===== config.mk =====
export PLATFORM = asap7
export DESIGN_NAME = control_sequencer_flat
export DESIGN_NICKNAME = d
export VERILOG_FILES = /design/src/rtl/control_sequencer_if.sv /design/src/rtl/control_sequencer.sv /design/src/flat_wrapper.sv
export SDC_FILE = /design/constraint.sdc
export NUM_CORES = 1
export LEC_CHECK = 0
export BUFFER_PORTS_ARGS = -buffer_cell BUFx2_ASAP7_75t_R
export CAP_MARGIN = 15
export CORE_UTILIZATION = 55
export CORNER = BC
export CTS_CLUSTER_SIZE = 10
export DETAILED_ROUTE_END_ITERATION = 12
export GPL_TIMING_DRIVEN = 0
export MAX_ROUTING_LAYER = M5
export PLACE_DENSITY = 0.85
export SLEW_MARGIN = 20
export SYNTH_ARGS = -nofsm -noshare
export SYNTH_HDL_FRONTEND = slang
export SYNTH_SLANG_ARGS = --single-unit
export TNS_END_PERCENT = 5

===== constraint.sdc =====
# times in ps, capacitances in fF
create_clock -name clk -period 440 [get_ports clk]
set_input_delay 22 -clock clk [delete_from_list [all_inputs] [get_ports clk]]
set_output_delay 22 -clock clk [all_outputs]
set_load 2 [all_outputs]

===== src/rtl/control_sequencer_if.sv =====
// Handshake and status bundle between a fetch/flag source and control_sequencer.
// The sequencer uses the slave modport; the fetch/flag source uses the master modport.
interface control_sequencer_if #(
    parameter int INSTR_W = 16,
    parameter int STEP_W  = 3
);
    logic [INSTR_W-1:0] instr_in;
    logic               mem_ready;
    logic [3:0]         status_reg;
    logic               stall;
    logic               resume;
    logic [2:0]         phase;
    logic [STEP_W-1:0]  step;
    logic [INSTR_W-1:0] instr_q;
    logic               fetch_req;
    logic               done;
    logic               illegal;
    logic               cond_taken;

    modport slave (
        input  instr_in, mem_ready, status_reg, stall, resume,
        output phase, step, instr_q, fetch_req, done, illegal, cond_taken
    );

    modport master (
        output instr_in, mem_ready, status_reg, stall, resume,
        input  phase, step, instr_q, fetch_req, done, illegal, cond_taken
    );
endinterface


===== src/rtl/control_sequencer.sv =====
// Instruction control sequencer: FETCH -> LOAD -> DECODE -> EXEC (micro-steps) or HALT.
// Define SEQ_COND_BR_EN to enable BRNE (0x7) and BRC (0xE); otherwise both opcodes are illegal.
module control_sequencer #(
    parameter int INSTR_W = 16,
    parameter int OPC_W   = 4,
    parameter int STEP_W  = 3
) (
    input  logic                 clk,
    input  logic                 reset,
    control_sequencer_if.slave   bus
);
    localparam logic [2:0] PH_FETCH  = 3'd0;
    localparam logic [2:0] PH_LOAD   = 3'd1;
    localparam logic [2:0] PH_DECODE = 3'd2;
    localparam logic [2:0] PH_EXEC   = 3'd3;
    localparam logic [2:0] PH_HALT   = 3'd4;

    localparam int MAX_LEN = 6;

    if (OPC_W < 4) begin : g_bad_opc_w
        $error("control_sequencer: OPC_W must be at least 4");
    end
    if (INSTR_W < OPC_W) begin : g_bad_instr_w
        $error("control_sequencer: INSTR_W must be at least OPC_W");
    end
    if (STEP_W < 3) begin : g_bad_step_w
        $error("control_sequencer: STEP_W must be at least 3");
    end
    if (MAX_LEN > (1 << STEP_W)) begin : g_bad_step_range
        $error("control_sequencer: STEP_W too narrow for the longest instruction");
    end

    logic [2:0]         r_phase;
    logic [STEP_W-1:0]  r_step;
    logic [STEP_W-1:0]  r_last;
    logic [INSTR_W-1:0] r_instr_q;
    logic               r_cond_taken;

    logic [OPC_W-1:0]   w_opc;
    logic [3:0]         w_opc_lo;
    logic               w_opc_hi_zero;
    logic               w_flag_z;
    logic               w_flag_c;
    logic               w_known;
    logic               w_halt;
    logic               w_cond;
    logic               w_cond_hit;
    logic [STEP_W-1:0]  w_last;
    logic               w_step_at_last;
    logic               w_done;
    logic               w_illegal;

    function automatic logic [STEP_W-1:0] last_of(input int len);
        return STEP_W'(len - 1);
    endfunction

    assign w_opc         = r_instr_q[INSTR_W-1 -: OPC_W];
    assign w_opc_lo      = w_opc[3:0];
    assign w_opc_hi_zero = ((w_opc >> 4) == '0);
    assign w_flag_z      = bus.status_reg[1];
    assign w_flag_c      = bus.status_reg[2];

    // Opcode table: length of EXEC (as last step index) and the branch condition.
    always_comb begin
        // NOTE: every signal gets a default before the case so no latch is inferred.
        w_known    = 1'b1;
        w_halt     = 1'b0;
        w_cond     = 1'b0;
        w_cond_hit = 1'b0;
        w_last     = last_of(1);
        case (w_opc_lo)
            4'h0, 4'h1, 4'h5, 4'h6: w_last = last_of(1);
            4'h2, 4'h3, 4'h4:       w_last = last_of(3);
            4'h8, 4'h9, 4'hB:       w_last = last_of(4);
            4'hA:                   w_last = last_of(6);
            4'hC:                   w_last = last_of(2);
            4'hD: begin
                w_cond     = 1'b1;
                w_cond_hit = w_flag_z;
            end
`ifdef SEQ_COND_BR_EN
            4'h7: begin
                w_cond     = 1'b1;
                w_cond_hit = ~w_flag_z;
            end
            4'hE: begin
                w_cond     = 1'b1;
                w_cond_hit = w_flag_c;
            end
`endif
            4'hF:    w_halt  = 1'b1;
            default: w_known = 1'b0;
        endcase
        if (w_cond) begin
            w_last = w_cond_hit ? last_of(4) : last_of(2);
        end
        if (!w_opc_hi_zero) begin
            w_known = 1'b0;
            w_halt  = 1'b0;
            w_cond  = 1'b0;
        end
    end

    assign w_step_at_last = (r_step == r_last);
    assign w_done         = (r_phase == PH_EXEC) && !bus.stall && w_step_at_last;
    assign w_illegal      = (r_phase == PH_DECODE) && !w_known;

    // NOTE: state registers use non-blocking assignments so every flop samples pre-edge values.
    always_ff @(posedge clk or posedge reset) begin
        if (reset) begin
            r_phase      <= PH_FETCH;
            r_step       <= '0;
            r_last       <= '0;
            r_instr_q    <= '0;
            r_cond_taken <= 1'b0;
        end else begin
            case (r_phase)
                PH_FETCH: begin
                    if (bus.mem_ready) begin
                        r_instr_q <= bus.instr_in;
                        r_phase   <= PH_LOAD;
                    end
                end
                PH_LOAD: r_phase <= PH_DECODE;
                PH_DECODE: begin
                    // Flags are sampled only here, so later flag changes cannot alter the branch.
                    r_cond_taken <= w_known && w_cond && w_cond_hit;
                    r_last       <= w_last;
                    r_step       <= '0;
                    if (!w_known) begin
                        r_phase <= PH_FETCH;
                    end else if (w_halt) begin
                        r_phase <= PH_HALT;
                    end else begin
                        r_phase <= PH_EXEC;
                    end
                end
                PH_EXEC: begin
                    if (!bus.stall) begin
                        if (w_step_at_last) begin
                            r_phase <= PH_FETCH;
                            r_step  <= '0;
                        end else begin
                            r_step <= r_step + 1'b1;
                        end
                    end
                end
                PH_HALT: begin
                    if (bus.resume) begin
                        r_phase <= PH_FETCH;
                    end
                end
                default: r_phase <= PH_FETCH;
            endcase
        end
    end

    assign bus.phase      = r_phase;
    assign bus.step       = r_step;
    assign bus.instr_q    = r_instr_q;
    assign bus.fetch_req  = (r_phase == PH_FETCH);
    assign bus.done       = w_done;
    assign bus.illegal    = w_illegal;
    assign bus.cond_taken = r_cond_taken;

    a_step_in_range: assert property (@(posedge clk) disable iff (reset)
        (r_phase == PH_EXEC) |-> (r_step <= r_last));
    a_step_idle_zero: assert property (@(posedge clk) disable iff (reset)
        (r_phase != PH_EXEC) |-> (r_step == '0));
    a_done_only_exec: assert property (@(posedge clk) disable iff (reset)
        bus.done |-> (r_phase == PH_EXEC));
endmodule


===== src/flat_wrapper.sv =====
// flat-port wrapper written by rule: the top's interface ports become plain ports
module control_sequencer_flat 
#(
    parameter int INSTR_W = 16,
    parameter int OPC_W   = 4,
    parameter int STEP_W  = 3
)
  (clk, reset, bus_instr_in, bus_mem_ready, bus_status_reg, bus_stall, bus_resume, bus_phase, bus_step, bus_instr_q, bus_fetch_req, bus_done, bus_illegal, bus_cond_taken);
  control_sequencer_if #(.INSTR_W(INSTR_W), .STEP_W(STEP_W)) bus_i ();
  input  logic clk;
  input  logic reset;
  input wire logic [$bits(bus_i.instr_in)-1:0] bus_instr_in;
  input wire logic [$bits(bus_i.mem_ready)-1:0] bus_mem_ready;
  input wire logic [$bits(bus_i.status_reg)-1:0] bus_status_reg;
  input wire logic [$bits(bus_i.stall)-1:0] bus_stall;
  input wire logic [$bits(bus_i.resume)-1:0] bus_resume;
  output wire logic [$bits(bus_i.phase)-1:0] bus_phase;
  output wire logic [$bits(bus_i.step)-1:0] bus_step;
  output wire logic [$bits(bus_i.instr_q)-1:0] bus_instr_q;
  output wire logic [$bits(bus_i.fetch_req)-1:0] bus_fetch_req;
  output wire logic [$bits(bus_i.done)-1:0] bus_done;
  output wire logic [$bits(bus_i.illegal)-1:0] bus_illegal;
  output wire logic [$bits(bus_i.cond_taken)-1:0] bus_cond_taken;
  assign bus_i.instr_in = bus_instr_in;
  assign bus_i.mem_ready = bus_mem_ready;
  assign bus_i.status_reg = bus_status_reg;
  assign bus_i.stall = bus_stall;
  assign bus_i.resume = bus_resume;
  assign bus_phase = bus_i.phase;
  assign bus_step = bus_i.step;
  assign bus_instr_q = bus_i.instr_q;
  assign bus_fetch_req = bus_i.fetch_req;
  assign bus_done = bus_i.done;
  assign bus_illegal = bus_i.illegal;
  assign bus_cond_taken = bus_i.cond_taken;
  control_sequencer #(.INSTR_W(INSTR_W), .OPC_W(OPC_W), .STEP_W(STEP_W)) u_core (.clk(clk), .reset(reset), .bus(bus_i));
endmodule

# After elaboration in Yosys (flattened, before gate mapping)
# Index checks and enable logic that the tools add are counted.
[word_totals] out_inout_bits=26 word_cells=61 register_bits=26
[op_classes] reduce_logical=16 eq_ne=22 n_mux=17 addsub=1
[op_table] operator="4-bit equality test (second input constant)" n=7
[op_table] operator="3-bit 2-to-1 mux" n=9
[op_table] operator="3-bit one-hot mux with 5 select lines" n=1
[op_table] operator="14-bit OR reduction" n=1
[op_table] operator="4-bit by 3-bit equality test with 1-bit output (second input constant)" n=3
[op_table] operator="3-bit one-hot mux with 4 select lines" n=1
[op_table] operator="4-bit by 2-bit equality test with 1-bit output (second input constant)" n=2
[op_table] operator="3-bit by 2-bit equality test with 1-bit output (second input constant)" n=2
[op_table] operator="2-bit inequality test (second input constant)" n=3
[op_table] operator="3-bit one-hot mux with 2 select lines" n=1
[op_table] operator="3-bit OR reduction" n=2
[op_table] operator="1-bit logical AND" n=5
[op_table] operator="4-bit by 1-bit equality test with 1-bit output (second input constant)" n=1
[op_table] operator="4-bit zero test" n=1
[op_table] operator="1-bit 2-to-1 mux" n=4
[op_table] operator="2-bit AND reduction" n=2
[op_table] operator="4-bit AND reduction" n=1
[op_table] operator="3-bit by 1-bit adder with 3-bit output (second input constant)" n=1
[op_table] operator="3-bit by 1-bit equality test with 1-bit output (second input constant)" n=1
[op_table] operator="3-bit equality test" n=1
[op_table] operator="3-bit equality test (second input constant)" n=1
[op_table] operator="3-bit zero test" n=1
[op_table] operator="1-bit zero test" n=2
[op_table] operator="2-bit 2-to-1 mux" n=1
[op_table] operator="other kinds (2)" n=2

# Logic depth before layout (Yosys ltp)
# Gate-level depths: netlist (run 1).
[depth] depth_word=5 ltp_mapped=6

# Worst setup path before layout (run 1)
# Ideal clock, no wire load.
[synth_timing] kind="register -> output" from="register u_core.r_step[0], in the netlist u_core.bus.step[0]" to="output bus_done" path_buffers=0 path_stages_with_launch=5 arrival_time_ps=135.4 path_slack_ps=282.6 path_cell_list="DFFASRHQNx1 > XOR2x2 > OR4x1 > OR3x1 > INVx1"
[synth_between] elab_chain_len=2
[synth_rtl] item="start: declaration" line_no="control_sequencer.sv:34" text="logic [STEP_W-1:0] r_step;"
[synth_rtl] item="start signal: assignment" line_no="control_sequencer.sv:144" text="r_step <= r_step + 1'b1;"
[synth_rtl] item="3-bit equality test" line_no="control_sequencer.sv:104" text="assign w_step_at_last = (r_step == r_last);"
[synth_rtl] item="1-bit logical AND" line_no="control_sequencer.sv:105" text="assign w_done = (r_phase == PH_EXEC) && !bus.stall && w_step_at_last;"
[synth_rtl] item="end: declaration" line_no="flat_wrapper.sv:21" text="output wire logic [$bits(bus_i.done)-1:0] bus_done;"
# No other way between the ends.

# Worst setup path after layout (run 1)
# Same ends and word-level chain as after synthesis.

==> results of run 1 <==
worst min-delay path, cell delays in order:
cell	delay, ps
BUFx2	10
BUFx2	12
OA21x2	16
registers in the layout (all words and copies together), names as in the netlist:
signal and flops:
u_core.r_last 3, u_core.bus.instr_q 16, u_core.bus.cond_taken 1, u_core.bus.phase 3, u_core.bus.step 3
routing by layer:
| layer | track usage [%] | up-vias | part of all wire (%) |
|---|---|---|---|
| M2 | 16.9 | 812 | 36 |
| M1 | - | 615 | - |
| M5 | 3.11 | 0 | 5.1 |
| M6 | - | 0 | 0 |
| M7 | - | - | 0 |
| M3 | 17.3 | 96 | 50 |
| M4 | 3.02 | 28 | 8.8 |
synth_stat cells (all sizes together):
cell	count
OA21	18
INV	26
OR5	2
TIEHI	1
XOR2	4
OA211	3
OR4	3
BUF	7
AO21	21
AOI21	1
NAND2	5
AND5	1
NOR2	2
OR3	3
OAI21	2
AND3	5
DFFASRHQN	26
OA31	1
OR2	1
XNOR2	1
AND2	7
power groups by stage:
stage	logic, mW	clock network (mW)	registers, mW
floorplan	0.268	0	0.186
global placement	0.331	0	0.189
detailed placement	0.336	0	0.191
CTS	0.341	0.0457	0.188
global route	0.354	0.0481	0.190
finish	0.340	0.0454	0.188
what timing repair did:
item                                   in CTS  in global routing
setup endpoints to repair                   0                  0
hold buffers                               17                  0
setup buffers                               0                  0
gates resized for setup                     0                  0
endpoints found under the hold margin      17                  0
final cells by class:
type	count	area (sq um)
fill	175	7.99
buffer	7	0.919
tap	44	1.28
timing repair buffer	63	4.59
multi-input combinational	80	8.19
sequential	26	9.86
clock buffer	4	0.394
tie	26	1.14
inverter	26	1.24
through the flow:
step                util, %  area, sq um  power [mW]
CTS                    77.6         27.6       0.574
finish                 77.6         27.6       0.573
floorplan                 -         21.3       0.454
detailed placement     73.0         26.0       0.527
global route           77.6         27.6       0.592
global placement       73.0         26.0       0.520
cell families after synthesis:
group                  synth area share (%)
AO/OA/AOI/OAI                          22.8
buffers and inverters                  10.7
AND/OR/NAND/NOR                        13.6
flip-flops                             48.7
XOR/XNOR                               4.03
other                                 0.216
worst max path at each step:
stage | startpoint | end | cells after the start
CTS | u_core.bus.step[0] | bus_done | 5
floorplan | u_core.bus.step[0] | bus_done | 4
global route | u_core.bus.step[0] | bus_done | 5
global placement | u_core.bus.step[0] | bus_done | 5
finish | u_core.bus.step[0] | bus_done | 5
detailed placement | u_core.bus.step[0] | bus_done | 5
cell usage in the layout (no fill, tap or decap):
cell / count
AND2x2: 7
AND3x1: 4
AND3x2: 1
AND5x1: 1
AO21x1: 19
AO21x2: 2
AOI21x1: 1
BUFx12f: 1
BUFx2: 69
BUFx6f: 3
BUFx8: 1
DFFASRHQNx1: 26
INVx1: 23
INVx2: 1
INVx3: 1
INVx5: 1
NAND2x1: 4
NAND2x2: 1
NOR2x1: 2
OA211x2: 3
OA21x2: 18
OA31x2: 1
OAI21x1: 2
OR2x2: 1
OR3x1: 2
OR3x2: 1
OR4x1: 3
OR5x1: 2
TIEHIx1: 26
XNOR2x1: 1
XOR2x2: 4
==> results.cfg, run 1 <==
[worst_setup_path]
reg2reg_depth = 4
reg2reg_from = u_core.bus.phase[0]
cp-end-kind = output port
cp_max_fo = 4
path_buf_inv = 2
cp_data_required_time_ps = 418
crit_arrival_ps = 196
startpoint_type = flop
critical_path_class = flop to output port
cpMaxStageDelayCell = DFFASRHQNx1
r2r-end = u_core.bus.phase[2]
r2r_slack_ps = 271
slowest_delay_ps = 61
crit_family = flip-flops
crit_path_cell_trace = XOR2x2 > OR4x1 > OR3x1 > INVx1 > BUFx2

[floorplan]
row_count = 22
die_h_um = 8.07
die_x_um = 8.07
die-area_sq_um = 65.1
core_sq_um = 35.6
initial_utilization_pct = 56.9
boundaryPins = 51

[power_and_ir_drop]
switching_share_pct = 37.0
p_int_uw = 361
ir_drop_uv = 5910
power_density_nw_per_um2 = 20700
p_clk_share_pct = 7.9
power.leakage_nw = 13.6
seqPwrFrac_pct = 32.7
p_comb_share_pct = 59.3
switchingPower_uw = 212

[routing]
viasPerCell = 5.62
drtIter0Drc = 32
drt_pass1_iterations = 4
wl_m4_um = 36
wire_per_inst_um = 1.49
vias = 1551
wl_um = 410
wl_m2_um = 146
m3_wirelength_um = 205
drc = 0
ant_nets = 0

[sta]
whs_ps = 7.89
setup_viol = 0
finClkSkew_ps = 2.85
min_period_ps = 218
tightest_slew_ps = 154
fin_crit_sh_pct = 49.5
fmax_ghz = 4.59
finalMaxSlewViolations = 0
rsz0062_at_grt = false
relSlewSlack_pct = 51.8
tns_ps = 0
setup_ws_ps = 222
finalHoldViolations = 0

[logic_synthesis]
synth_area_leaders = DFFASRHQNx1, OA21x2, AO21x1
synth_warnings = 1
synth_seq_cells = 26
yosysTopAreaCell = DFFASRHQNx1
ys_seq_area_share_pct = 48.7
synth_top_area_share_pct = 48.7
ys_types = 30
netlist_area_sq_um = 20.3
synth_cells = 140
avgSynthCellArea_sq_um = 0.145

[status]
status = completed

[layout]
layout.nets = 258
syn2layout_area_growth_pct = 36.4
fin_cells = 276
drive_gt1_share_pct = 50.0
antenna_cells = 0

[hold_path]
timing.hold.worst_path_depth = 3
hp-class = input pin to flop
hold_path_startpoint = bus_instr_in[5]
min_to = u_core.bus.instr_q[5]

[clocking]
clk_latency_ps = 36
cts-root-buf = BUFx2
clkTransAtPathRegs_ps = 31
htreeDepth = 1
numCtsBuffers = 3
clockBufferDepth = 2
cts_tree = done
clkSinkCount = 26

[global_routing]
grt_max_degree = 27
grt_pass1_wl_um = 693
overflow = 0
track_usage_pct = 10.8
first_global_vias = 1585

[placement]
dp.cells = 255
io_buffers = 46
hpwl_um = 313
post-place-ws_ps = 266
routabilityCongestion = 0.585

[job]
cap_violations = 0
Note: power is estimated with default switching activity, not from simulation.
==> run 2: changes to the inputs <==
CORE_UTILIZATION = 46   (was 55)
PLACE_DENSITY = 0.77   (was 0.85)
clock period = 190 ps   (was 440 ps; I/O delays follow)
==> run 2 against run 1 <==
Net effect:
- clock skew down 0.051 ps
- flip-flop and latch count unchanged
- non-clock buffer count up 24
- via count increased by 9.0%
- clock power rose by 76%
- register-to-register slack worse by 250 ps
- highest routed layer unchanged
- utilization decreased by 8.6 points
- die area increased by 15%
- final cell count rose by 9.8%
- largest power group unchanged
- sequential power increased by 130%
- clock-buffer cell count decreased by 1
- global-route usage is 1.4 points lower
==> results.cfg, run 2 (synthesis results as in run 1) <==
[status]
status = completed

[sta]
setup_viol = 0
fin_crit_sh_pct = 99.8
finalHoldViolations = 0
min_period_ps = 190
finalMaxSlewViolations = 0
rsz0062_at_grt = true
tightest_slew_ps = 158
relSlewSlack_pct = 50.5
finClkSkew_ps = 2.80
tns_ps = 0
setup_ws_ps = 0.410
fmax_ghz = 5.27

[layout]
layout.nets = 282
antenna_cells = 0
mostFrequentLayoutCell = BUFx2
register_area_sq_um = 9.86
most-common-layout-cells = BUFx2, DFFASRHQNx1, TIEHIx1, INVx1, AO21x1
drive_gt1_share_pct = 54.9
nFillCells = 229
syn2layout_area_growth_pct = 45.4
multi_input_area_sq_um = 8.21
largest_reg_flops = 16
stdcell_area_sq_um = 29.4

[global_routing]
track_usage_pct = 9.38
overflow = 0
grt_pass1_wl_um = 706
grt_max_degree = 27
first_global_vias = 1584

[floorplan]
initial_utilization_pct = 47.4
die_x_um = 8.64
die-area_sq_um = 74.6
boundaryPins = 51
row_count = 24
core_sq_um = 42.7
die_h_um = 8.64

[worst_setup_path]
path_buf_inv = 2
r2r_slack_ps = 18
crit_family = flip-flops
cp_data_required_time_ps = 181
cp-end-kind = output port
critical_path_class = flop to output port
slowest_delay_ps = 52
startpoint_type = flop
cpMaxStageDelayCell = DFFASRHQNx1
crit_path_cell_trace = XOR2x2 > OR4x1 > OR3x1 > INVx1 > BUFx3
crit_arrival_ps = 180
cp_max_fo = 2

[clocking]
numCtsBuffers = 3
clk_latency_ps = 36
cts-root-buf = BUFx2
clockBufferDepth = 2
clkTransAtPathRegs_ps = 30
clkSinkCount = 26
htreeDepth = 1
cts_tree = done

[placement]
io_buffers = 46
routabilityCongestion = 0.566
placed_cell_area_sq_um = 26.1
post-place-ws_ps = 26.8
hpwl_um = 289

[power_and_ir_drop]
p_int_uw = 850
ir_drop_uv = 8840
switchingPower_uw = 498
p_comb_share_pct = 62.4
power_density_nw_per_um2 = 45800
switching_share_pct = 36.9
power.leakage_nw = 15.0
total_power_mw = 1.35
p_clk_share_pct = 5.9
seqPwrFrac_pct = 31.7

[routing]
vias = 1690
wire_per_inst_um = 1.42
drc = 0
drtIter0Drc = 6
wl_um = 429
ant_nets = 0
viasPerCell = 5.58
drt_pass1_iterations = 2

[job]
cap_violations = 0

[hold_path]
hp-class = input pin to flop
## run 2: cell count changes in the layout (fill, tap and decap cells not counted), sizes merged
cell	previous run	this run
BUF	74	97
## run 2: worst register-to-register path: stages (launching register included)
cell and delay, ps:
DFFASRHQNx1 51, XOR2x2 24, OR4x1 28, BUFx3 15, BUFx3 13, OA211x2 23
AO21x2 18
## run 2: through the flow
step                      utilization (%)  instances  hold WS, ps
after floorplan                         -        165         14.3
after CTS                            68.7        302         5.86
after detailed placement             61.1        259         25.9
final                                69.0        303         6.27
after global routing                 69.0        303         5.83
after global placement               61.1        259         25.9
## run 2: final timing paths
kind,from,endpoint,depth (start not counted)
min in group asynchronous,reset,u_core.bus.instr_q[10],2
min,bus_mem_ready,u_core.bus.instr_q[6],3
max reg2reg,u_core.r_last[2],u_core.bus.phase[0],6
max,u_core.bus.step[2],bus_done,5
max in group asynchronous,reset,u_core.bus.cond_taken,2
min reg2reg,u_core.r_last[2],u_core.r_last[2],1
## run 2: routing by layer
layer / vias to the layer above / routed length (um) / GRT usage, %
M6: 0 / 0 / -
M1: 662 / - / -
M4: 20 / 35 / 2.40
M3: 98 / 214 / 14.8
M5: 0 / 11 / 1.88
M2: 910 / 167 / 15.8
M7: - / 0 / -
## run 2: cell type report
| cell class | instances | area share, % |
|---|---|---|
| plain buffers | 7 | 3.12 |
| clock buffers | 3 | 0.743 |
| inverters | 26 | 4.21 |
| multi-input cells | 80 | 27.9 |
| flip-flops and latches | 26 | 33.5 |
| well taps | 48 | 4.75 |
| tie cells | 26 | 3.86 |
| repair buffers | 87 | 21.9 |
## run 2: power groups by stage
stage	logic (mW)	registers, mW	clock network, mW
after floorplan	0.622	0.431	0
after global placement	0.768	0.440	0
after detailed placement	0.774	0.443	0
after CTS	0.832	0.426	0.0802
after global routing	0.875	0.433	0.0843
final	0.841	0.427	0.0799
## run 2: repair_timing
action | CTS | global route
hold buffers | 34 | 0
resized for setup | 0 | 2
endpoints found under the setup margin | 1 | 2
setup buffers | 6 | 1
pin swaps | 1 | 3
endpoints found under the hold margin | 17 | 0
==> run 3: changes to the inputs <==
CORE_UTILIZATION = 50   (was 46)
PLACE_DENSITY = 0.79   (was 0.77)
clock period = 210 ps   (was 190 ps; I/O delays follow)
==> run 3 against run 2 <==
Net effect:
- sequential power down 8.9%
- hold slack worse by 1.6 ps
- largest cell class unchanged
- setup slack better by 6.8 ps
- power down 10%
- utilization up 5.1 points
- clock power up 1%
- wire length down 0.70%
- combinational power down 12%
- register-to-register slack better by 24 ps
- sequential share of layout area up 0.42 points
- global-route usage up 0.95 points
==> results.cfg, run 3 (synthesis results as in run 1) <==
[sta]
finClkSkew_ps = 3.00
tns_ps = 0
fmax_ghz = 4.93
finalMaxSlewViolations = 0
setup_viol = 0
whs_ps = 4.71
fin_crit_sh_pct = 96.6
finalHoldViolations = 0
tightest_slew_ps = 159
rsz0062_at_grt = false
min_period_ps = 203
relSlewSlack_pct = 50.4

[worst_setup_path]
critical_path_class = flop to output port
cp_data_required_time_ps = 200
cpMaxStageDelayCell = DFFASRHQNx1
cp_max_fo = 4
crit_path_cell_trace = XOR2x2 > OR4x1 > OR3x1 > INVx1 > BUFx2
r2r_slack_ps = 42
path_buf_inv = 2
crit_arrival_ps = 192
cp-end-kind = output port
crit_family = flip-flops
slowest_delay_ps = 55
startpoint_type = flop

[clocking]
clk_latency_ps = 37
clkTransAtPathRegs_ps = 33
clkSinkCount = 26
htreeDepth = 1
clockBufferDepth = 2
numCtsBuffers = 3
cts_tree = done
cts-root-buf = BUFx2
post_cts_resized = 0

[layout]
syn2layout_area_growth_pct = 43.6
most-common-layout-cells = BUFx2, DFFASRHQNx1, TIEHIx1, INVx1, AO21x1
largest_reg_flops = 16
register_area_sq_um = 9.86
nFillCells = 182
multi_input_area_sq_um = 8.19
stdcell_area_sq_um = 29.1
antenna_cells = 0
drive_gt1_share_pct = 54.0
mostFrequentLayoutCell = BUFx2
layout.nets = 278

[job]
cap_violations = 0

[routing]
wl_m4_um = 37
ant_nets = 0
viasPerCell = 5.49
wl_um = 426
vias = 1637
m3_wirelength_um = 217
wire_per_inst_um = 1.43
drtIter0Drc = 28
drt_pass1_iterations = 3
drc = 0
wl_m2_um = 142

[power_and_ir_drop]
ir_drop_uv = 11700
power_density_nw_per_um2 = 41500
power.leakage_nw = 14.6

[global_routing]
first_global_vias = 1707
track_usage_pct = 10.3
grt_pass1_wl_um = 701
overflow = 0
grt_max_degree = 27

[floorplan]
boundaryPins = 51
row_count = 23
core_sq_um = 39.2
die_h_um = 8.36
die_x_um = 8.36
initial_utilization_pct = 51.6
die-area_sq_um = 70.0

[placement]
hpwl_um = 313
routabilityCongestion = 0.582
placed_cell_area_sq_um = 26.0
io_buffers = 46

[status]
status = completed

[hold_path]
hp-class = input pin to async pin
run 3: cell types whose count changed in the layout (fill, tap and decap cells not counted), sizes merged:
cell  change
BUF       -4
INV       +1
run 3: final cells by class:
type	count	area share, %
Buffer	7	3.16
Clock buffer	3	0.752
Clock inverter	1	0.251
Inverter	26	4.26
Multi-Input combinational cell	80	28.2
Sequential cell	26	33.9
Tap cell	46	4.61
Tie cell	26	3.91
Timing Repair Buffer	83	21.0
run 3: repair_timing:
action                                  in CTS  in global routing
endpoints found under the hold margin       17                  0
setup buffers                                0                  3
hold buffers                                34                  0
endpoints found under the setup margin       0                  1
run 3: routing by layer:
layer	up-vias	GRT usage (%)	part of all wire (%)
M1	654	-	-
M2	860	15.3	33
M3	97	17.0	51
M4	26	2.66	8.7
M5	0	3.68	6.6
M6	0	-	0
M7	-	-	0
run 3: report_power, final:
| part | leakage, nW | switching [mW] | internal (mW) |
|---|---|---|---|
| combinational | 11.3 | 0.323 | 0.414 |
| clock | 0.179 | 0.0584 | 0.0225 |
| sequential | 3.06 | 0.0714 | 0.318 |
run 3: worst paths after layout:
kind                       cells past startpoint                endpoint                 from
min                                            2      u_core.bus.step[1]                reset
max                                            5                bus_done   u_core.bus.step[2]
min in group clk                               3   u_core.bus.instr_q[3]        bus_mem_ready
min reg2reg                                    1        u_core.r_last[0]     u_core.r_last[0]
max in group asynchronous                      2  u_core.bus.instr_q[10]                reset
max reg2reg                                    5  u_core.bus.instr_q[14]  u_core.bus.phase[0]
run 3: metrics by stage:
step | instances | power, mW | worst slack, ps | util [%]
floorplan | 165 | 0.952 | 52.9 | -
global placement | 257 | 1.09 | 48.5 | 66.4
detailed placement | 257 | 1.10 | 47.4 | 66.4
CTS | 295 | 1.20 | 0.389 | 73.4
global route | 298 | 1.25 | 0.723 | 74.1
finish | 298 | 1.21 | 7.24 | 74.1
